[config.mk]
export PLATFORM = asap7
export DESIGN_NAME = matrix_framer
export DESIGN_NICKNAME = d
export VERILOG_FILES = /design/src/rtl/matrix_framer.sv
export SDC_FILE = /design/constraint.sdc
export NUM_CORES = 1
export LEC_CHECK = 0
export ABC_AREA = 1
export BUFFER_PORTS_ARGS = -buffer_cell BUFx4_ASAP7_75t_R
export CORE_UTILIZATION = 45
export CORNER = TC
export DETAILED_ROUTE_END_ITERATION = 7
export HOLD_SLACK_MARGIN = 12.0
export PLACE_DENSITY_LB_ADDON = 0.15
export SYNTH_ARGS = -nofsm -noshare
export SYNTH_HDL_FRONTEND = slang
export SYNTH_SLANG_ARGS = --single-unit
[constraint.sdc]
# times in ps, capacitances in fF
create_clock -name clk -period 530 [get_ports clk]
set_input_delay 106 -clock clk [delete_from_list [all_inputs] [get_ports clk]]
set_output_delay 106 -clock clk [all_outputs]
set_load 1 [all_outputs]
[src/rtl/matrix_framer.sv]
// Buffers ROW*COL words and releases them as one contiguous out_valid burst per matrix.
// Optional completed-burst counter on port frames when MATRIX_FRAMER_FRAMES_EN is defined.
module matrix_framer #(
    parameter int ROW   = 5,
    parameter int COL   = 4,
    parameter int WIDTH = 16
) (
    input  logic             clk,
    input  logic             rst_n,
    input  logic             in_valid,
    input  logic [WIDTH-1:0] in_data,
    output logic             in_ready,
    output logic             out_valid,
    output logic [WIDTH-1:0] out_data
`ifdef MATRIX_FRAMER_FRAMES_EN
    ,
    output logic [15:0]      frames
`endif
);

    localparam int N  = ROW * COL;
    localparam int CW = $clog2(N + 1);
    localparam int PW = (N > 1) ? $clog2(N) : 1;

    localparam logic [CW-1:0] FULL = CW'(N);
    localparam logic [PW-1:0] LAST = PW'(N - 1);

    localparam logic S_IDLE  = 1'b0;
    localparam logic S_BURST = 1'b1;

    logic             r_state;
    logic [CW-1:0]    r_count;
    logic [PW-1:0]    r_wrPtr;
    logic [PW-1:0]    r_rdPtr;
    logic [PW-1:0]    r_burstCnt;
    logic [WIDTH-1:0] r_mem [N];

    logic w_push;
    logic w_pop;
    logic w_start;
    logic w_end;

    assign in_ready = (r_count < FULL);
    assign w_push   = in_valid && in_ready;
    assign w_start  = (r_state == S_IDLE) && (r_count == FULL);
    assign w_end    = (r_state == S_BURST) && (r_burstCnt == LAST);
    // The edge after the last burst word pops nothing; it is the mandatory low gap.
    assign w_pop    = w_start || ((r_state == S_BURST) && !w_end);

    // Storage is left unreset; stale contents are never read because pointers and count reset.
    always_ff @(posedge clk) begin
        if (w_push) begin
            r_mem[r_wrPtr] <= in_data;
        end
    end

    always_ff @(posedge clk) begin
        if (!rst_n) begin
            r_state    <= S_IDLE;
            r_count    <= '0;
            r_wrPtr    <= '0;
            r_rdPtr    <= '0;
            r_burstCnt <= '0;
            out_valid  <= 1'b0;
            out_data   <= '0;
        end else begin
            if (w_push) begin
                r_wrPtr <= (r_wrPtr == LAST) ? '0 : r_wrPtr + PW'(1);
            end
            if (w_pop) begin
                r_rdPtr <= (r_rdPtr == LAST) ? '0 : r_rdPtr + PW'(1);
            end

            case ({w_push, w_pop})
                2'b10:   r_count <= r_count + CW'(1);
                2'b01:   r_count <= r_count - CW'(1);
                default: r_count <= r_count;
            endcase

            if (w_start) begin
                r_state    <= S_BURST;
                out_valid  <= 1'b1;
                out_data   <= r_mem[r_rdPtr];
                r_burstCnt <= '0;
            end else if (w_end) begin
                r_state   <= S_IDLE;
                out_valid <= 1'b0;
            end else if (r_state == S_BURST) begin
                out_data   <= r_mem[r_rdPtr];
                r_burstCnt <= r_burstCnt + PW'(1);
            end
        end
    end

`ifdef MATRIX_FRAMER_FRAMES_EN
    always_ff @(posedge clk) begin
        if (!rst_n) begin
            frames <= '0;
        end else if (w_end) begin
            frames <= frames + 16'd1;
        end
    end
`endif

endmodule

After elaboration in Yosys (flattened, before gate mapping). Memory sizes are Yosys's and may differ from the RTL's. A register that Yosys moved wholly into a read port is not among the register bits. Index checks and enable logic that the tools add are counted.

Add/subtract/negate cells: 5. Order comparisons: 1. Equality and inequality tests: 7. Multiplexer cells: 12. Bitwise logic cells: 3. Reductions and logical operators: 12.

Operators by type and width (number): $mux W16 (3); $add A5 B1 Y5 const B (4); $eq A5 B5 Y1 const B (4); $mux W5 (4); $pmux W5 S2 (1); $reduce_bool A2 Y1 (3); $lt A5 B5 Y1 const B (1); $sub A5 B1 Y5 const B (1); $logic_and A1 B1 Y1 (4); $mux W1 (4); $reduce_and A2 Y1 (2); $not A1 Y1 (3); $eq A2 B1 Y1 const B (1); $eq A2 B2 Y1 const B (1); $ne A2 B2 Y1 const B (1); $reduce_or A2 Y1 (1); $logic_not A1 Y1 (1); $logic_or A1 B1 Y1 (1).

Register bits after elaboration: 37. Bits in writable memories: 320. Output and inout bits: 18. Memories: 1.

Memories: r_mem (depth 20, bits a word 16, read ports 1, clocked after memory_dff 1, wr ports 1, line 36) `logic [WIDTH-1:0] r_mem [N];`.

Logic depth before layout (Yosys ltp). Gate-level depths: netlist of the first run.

Depth after elaboration: 7. Mapped depth: 10. Depth with buffers taken out: 10.

Worst setup path after synthesis of the first run. Ideal clock, no wire load.

Kind: in2reg. Start: input port in_valid. End: register r_count[3]. Setup time: 19.7 ps. Arrival: 306.9 ps. Required time: 510.3 ps. Setup slack: 203.5 ps. Stages: 8. Cells stage by stage: INVx1 > NOR2x2 > AOI21x1 > MAJx2 > FAx1 > OA21x2 > AOI21x1 > OA21x2.

Longest elaborated chain between the ends: 3.

RTL lines: start: declaration (line 10) `input logic in_valid,`; $logic_and A1 B1 Y1 * (line 44) `assign w_push = in_valid && in_ready;`; $eq A2 B1 Y1 / $eq A2 B2 Y1 (equally long branches) (line 74) `case ({w_push, w_pop})`; $pmux W5 S2 / $reduce_bool A2 Y1 (equally long branches); end signal: assignment (line 75) `2'b10: r_count <= r_count + CW'(1);`; end signal: assignment (line 76) `2'b01: r_count <= r_count - CW'(1);`; end signal: assignment (line 77) `default: r_count <= r_count;`; end: declaration (line 32) `logic [CW-1:0] r_count;`.

Mark *: on every way between the ends. The rest lies on a longest branch, timed or not. A chain may end at the register's enable or synchronous reset.

==> metrics.txt, run 1 <==
hold depth 1; #FFs+latches synth between 300 and 400; Cell Area, Synth 237 µm²; post-synthesis simple-gate area fraction 19.5%; post-synthesis adder-cell area fraction less than 1%; sequential area share after synthesis 44.5%; # nets final 1786; area leader, netlist DFFHQNx1; Initial Util 45.6%; I/O pin cnt 37; main combinational cell family by area after synthesis compound AO/OA/AOI/OAI gates; GP Congestion 0.557; minimum clock period 407 ps; Mapped Avg Cell Area around 0.13 µm²; reg2reg end out_data[7]; compound-gate portion of the synthesized area 29.1%; Post-CTS Setup Bufs 0; final period utilization between 70% and 80%; post-route ant nets 0; fin util 47.1%; antenna fix cells 0; Gate Count Post-Synth 1836; worst vdd ir around 2.5 mV; total power draw 1.91 mW; share of cells above drive strength 1 15.2%; async set-reset flop share out of synthesis 0%; CTS Root Cell BUFx8; PortBufs 36; WL M3 2360 µm; unrepaired setup endpoints after global routing no; Die Y 25.0 µm; Slew HR 24.1%; flop-to-flop setup slack 123 ps; DRT Pass-1 Iters 4; Syn Nets roughly 1900; Reg2Reg Depth 9; # hold bufs at CTS 0; data arrival time of the worst path 487 ps; final hold vios 0; Hold WC Path Type reg2reg; DIE WIDTH 25.0 µm; Via density 7.86; GRT Total Usage 9.76%; cts bufs inserted 21; HP Start out_data[14]; M2 wire length roughly 2300 µm; Clock Sinks roughly 360; total number of vias between 15000 and 20000; total gr overflow 0; most area-consuming cells after synthesis DFFHQNx1 45%, AO21x1 19%, NOR2x1 9.0%; top post-synthesis cells by count 516 x AO21x1, 362 x DFFHQNx1, 245 x NOR2x1; HPWL after DPL 2960 µm; CP Class reg2reg; Worst-Skew Late Latency 94 ps; drt total wl 5080 µm; most used flip-flop cell after synthesis DFFHQNx1; first-pass GRT wire length slightly below 8000 µm; post-CTS resize count 0; most common cell in the netlist AO21x1; row count 84; final setup violation count 0; post-synthesis xor/xnor area fraction 0.271%; Hold Path End out_data[14]; Core Area 519 µm²; count of cell types in the netlist 33; CTS tree done; worst hold margin 51.3 ps; Least-Margin Pin Slew approximately 240 ps; clk buf depth 3; Synth top area share 44.5%; Max H-tree Level 1; PwrDens around 8000 mW/mm²; clk slew on worst S/H paths 16 ps; MaxCap Viol Count 0; Critical Path Source Type flip-flop; pin count of the biggest net entering global routing 84; routed len/inst 2.61 µm; Final Max Tran Viols 0; Clock Skew 9.46 ps; Worst setup EP type flip-flop; die area ~620 µm²; CP required 610 ps; outcome completed; Layout area overhead 3.17%; setup_tns 0 ps; vias in the first global route 13705; # fillers around 2600; FMAX 2460 MHz; synthesis warning total 1; Max FO, Critical Path 64; Iter 0 DRT Violations 269; DR WL M4 359 µm; # DRC 0; LEAKAGE 210 nW
layer usage:
metal	global-route usage, %	part of all wire [%]	vias to the layer above
M4	1.27	7.1	48
M7	0	0	-
M2	25.8	45	8597
M3	19.2	46	648
M6	0	0	0
M1	-	-	6003
M5	1.19	1.3	0
power by group:
part | switching (mW) | internal, mW
clock | 0.285 | 0.322
sequential | 0.0715 | 0.947
combinational | 0.109 | 0.179
total | 0.465 | 1.45
kinds of logic (layout without fill, tap and decap cells):
| kind of cell | count (synthesis) | count (layout) |
|---|---|---|
| AND/OR/NAND/NOR | 520 | 520 |
| buffers and inverters | 212 | 154 |
| flip-flops | 362 | 362 |
| adder cells (fa/ha/maj) | 2 | 2 |
| AO/OA/AOI/OAI | 736 | 736 |
| XOR/XNOR | 4 | 4 |
cell usage in the layout (no fill, tap or decap), types with 3 or more instances in the layout:
cell type    n
AND2x2      13
AND3x1      51
AO21x1     516
AO21x2      10
AOI21x1     40
BUFx10       3
BUFx16f     18
BUFx3       24
BUFx4       36
BUFx4f       7
BUFx6f       8
BUFx8        3
DFFHQNx1   359
INVx1       47
INVx3        3
NAND2x1    156
NOR2x1     245
NOR2x2       7
OA21x2     117
OAI21x1     50
OR3x1       37
XOR2x2       4
worst max path at each step:
stage / from / to / cells past startpoint
3_3_place_gp: in_valid / r_mem[11][13] / 8
2_1_floorplan: in_valid / r_count[3] / 8
6_report: flip-flop / out_data[7] / 9
5_1_grt: flip-flop / out_data[8] / 9
4_1_cts: flip-flop / out_data[8] / 9
3_5_place_dp: in_valid / r_mem[11][2] / 8
critical path, cell delays in order, from the launching register on:
cell	delay (ps)
DFFHQNx3	104
INVx4	81
BUFx6f	51
AO21x1	26
AO21x1	16
AND2x2	20
AO21x1	19
OAI21x1	13
OAI21x1	27
OAI21x1	15
area by class of cell:
| class | instances | area (µm²) | share of cell area [%] |
|---|---|---|---|
| clock buffers | 32 | 8.16 | 3.34 |
| clock inverters | 3 | 0.292 | 0.119 |
| inverters | 51 | 2.33 | 0.954 |
| multi-input cells | 1262 | 116 | 47.6 |
| flip-flops and latches | 362 | 106 | 43.2 |
| well taps | 168 | 4.90 | 2.00 |
| repair buffers | 68 | 6.94 | 2.84 |
flip-flops by register name, summed over array words and instances (netlist names), named ones only:
name and flops:
r_burstCnt 5, r_count 5, r_rdPtr 5, r_state 1
r_mem 320, r_wrPtr 5, out_data 16
through the flow:
stage | area [µm²] | setup slack [ps] | cells
after floorplan | 237 | 203 | 1836
after global placement | 236 | 128 | 1911
after detailed placement | 236 | 125 | 1911
after CTS | 245 | 128 | 1946
after global routing | 245 | 109 | 1946
final | 245 | 123 | 1946
Note: power is estimated with default switching activity, not from simulation.
==> run 2: changes to the inputs <==
==> constraint.sdc (replaced) <==
# times in ps, capacitances in fF
create_clock -name clk -period 390 [get_ports clk]
set_input_delay 78 -clock clk [delete_from_list [all_inputs] [get_ports clk]]
set_output_delay 78 -clock clk [all_outputs]
set_load 1 [all_outputs]
==> metrics.txt, run 2 (synthesis results as in run 1) <==
antenna fix cells 0 (unchanged); MaxCap Viol Count 0 (unchanged); Post-CTS Setup Bufs 0 (unchanged); PwrDens 10500 mW/mm² (was 7820 mW/mm²); Layout area overhead 4.61% (was 3.17%); total power draw 2.61 mW (was 1.91 mW); # fillers 2567 (was 2618); data arrival time of the worst path 429 ps (was 487 ps); Non-Filler Instances 1968 (was 1946); Storage cell area 106 µm² (unchanged); GRT Total Usage 9.83% (was 9.76%); Iter 0 DRT Violations 331 (was 269); cts bufs inserted 21 (unchanged); flop-to-flop setup slack 36 ps (was 123 ps); share of cells above drive strength 1 16.3% (was 15.2%); Setup crit start r_count[3]; CP required 465 ps (was 610 ps); total number of vias 15355 (was 15296); outcome completed (unchanged); switch share 24.6% (was 24.3%); Die Y 25.0 µm (unchanged); Int Pwr 1.97 mW (was 1.45 mW); Reg2Reg Depth 9 (unchanged); first-pass GRT wire length 7730 µm (was 7690 µm); vias in the first global route 13678 (was 13705); DIE WIDTH 25.0 µm (unchanged); P_sw 0.644 mW (was 0.465 mW); total gr overflow 0 (unchanged); commonest non-fill, non-tap cell in the layout AO21x1 (unchanged); unrepaired setup endpoints after global routing no (unchanged); pin count of the biggest net entering global routing 64 (was 84); LEAKAGE 219 nW (was 210 nW); FMAX 2830 MHz (was 2460 MHz); final period utilization 90.7% (was 76.8%); setup_tns 0 ps (unchanged); Hold WC Path Type in2reg (was reg2reg); Least-Margin Pin Slew 168 ps (was 243 ps); CP Class reg2reg (unchanged); Slew HR 47.4% (was 24.1%); most frequent cells in the layout 516 x AO21x1, 359 x DFFHQNx1, 245 x NOR2x1, 156 x NAND2x1, 117 x OA21x2 (unchanged); GP Congestion 0.545 (was 0.557); Critical Path Sink r_mem[11][7] (was out_data[7]); FF-to-FF Start r_count[3]; Largest Register r_mem (unchanged); I/O pin cnt 37 (unchanged); Clock Skew 10.2 ps (was 9.46 ps); post-CTS resize count 0 (unchanged); routed len/inst 2.62 µm (was 2.61 µm); crit-path cells NAND2x2 > AND2x4 > NOR2x2 > INVx3 > OR3x1 > OR3x2 > BUFx6f > NAND2x1 > OA21x2 (was INVx4 > BUFx6f > AO21x1 > AO21x1 > AND2x2 > AO21x1 > OAI21x1 > OAI21x1 > OAI21x1); Initial Util 45.6% (unchanged); row count 84 (unchanged); minimum clock period 354 ps (was 407 ps); clock power share 32.0% (was 31.7%); CTS tree done (unchanged); Slowest Stage Delay on Critical Path 76 ps (was 104 ps); Comb power frac 15.0% (was 15.1%); clk slew on worst S/H paths 17 ps (was 16 ps); Largest register FFs 320 (unchanged); Worst-Skew Late Latency 95 ps (was 94 ps); Final Max Tran Viols 0 (unchanged); # hold bufs at CTS 0 (unchanged); Critical Path Source Type flip-flop (unchanged); Worst setup EP type flip-flop (unchanged); Max FO, Critical Path 14 (was 64); CTS Root Cell BUFx8 (unchanged); Via density 7.80 (was 7.86); final setup violation count 0 (unchanged); reg2reg end r_mem[11][7] (was out_data[7]); # DRC 0 (unchanged); area of the multi-input gates 116 µm² (unchanged); worst vdd ir 3.61 mV (was 2.48 mV); clk buf depth 3 (unchanged); DRT Pass-1 Iters 4 (unchanged); HPWL after DPL 3050 µm (was 2960 µm); final hold vios 0 (unchanged); die area 623 µm² (unchanged); CP max-delay cell DFFHQNx1 (was DFFHQNx3); Clock Sinks 362 (unchanged); Max H-tree Level 1 (unchanged); # nets final 1807 (was 1786); PortBufs 36 (unchanged); sequential power share 53.0% (was 53.2%); Core Area 519 µm² (unchanged); Regs by FF count r_mem: 320 flops, out_data: 16 flops (unchanged); drt total wl 5160 µm (was 5080 µm); Placed Cells 1932 (was 1911); post-route ant nets 0 (unchanged)
[run 2: cell count changes in the layout (fill, tap and decap cells not counted)]
cell / before / now
BUFx3: 24 / 25
INVx5: 0 / 2
BUFx10: 3 / 5
CKINVDCx8: 0 / 1
INVx3: 3 / 2
BUFx6f: 8 / 27
BUFx4f: 7 / 3
BUFx2: 0 / 2
[run 2: worst min path at each step]
stage,startpoint,end,cells after the start
final,rst_n,flip-flop,2
after global routing,rst_n,r_wrPtr[2],2
after CTS,rst_n,r_count[4],3
after detailed placement,out_data[4],out_data[4],1
after global placement,out_data[0],out_data[0],1
after floorplan,out_data[0],out_data[0],1
[run 2: critical path, delay by kind of cell, from the launching register on]
| kind | cells | cell delay [ps] |
|---|---|---|
| flops | 1 | 76 |
| buf+inv | 2 | 53 |
| compound gates | 1 | 23 |
| simple gates | 6 | 175 |
[run 2: area by class of cell]
cell class | instances | area share, %
clock buffers | 31 | 3.25
clock inverters | 5 | 0.300
inverters | 51 | 0.941
multi-input cells | 1262 | 46.9
flip-flops and latches | 362 | 42.6
well taps | 168 | 1.98
repair buffers | 89 | 4.03
[run 2: metrics by stage]
step,utilization [%],setup WS (ps),instance area [µm²],hold slack (ps)
final,47.8,36.4,248,23.5
after global routing,47.8,28.0,248,20.6
after CTS,47.8,37.8,248,17.9
after detailed placement,46.1,42.5,239,51.8
after global placement,46.1,43.9,239,51.3
after floorplan,-,65.9,237,50.0
[run 2: routing by layer]
metal,wire length (µm),GRT usage [%],share of wire (%)
M2,2270,25.1,44
M4,388,1.58,7.5
M7,0,0,0
M6,0,0,0
M5,69,1.23,1.3
M3,2430,19.8,47
[run 2: power by group through the flow]
| stage | Clock [mW] | Combinational (mW) | Sequential, mW |
|---|---|---|---|
| final | 0.837 | 0.392 | 1.38 |
| after global routing | 0.875 | 0.412 | 1.39 |
| after CTS | 0.846 | 0.393 | 1.39 |
| after detailed placement | 0 | 0.391 | 1.42 |
| after global placement | 0 | 0.388 | 1.42 |
| after floorplan | 0 | 0.367 | 1.41 |
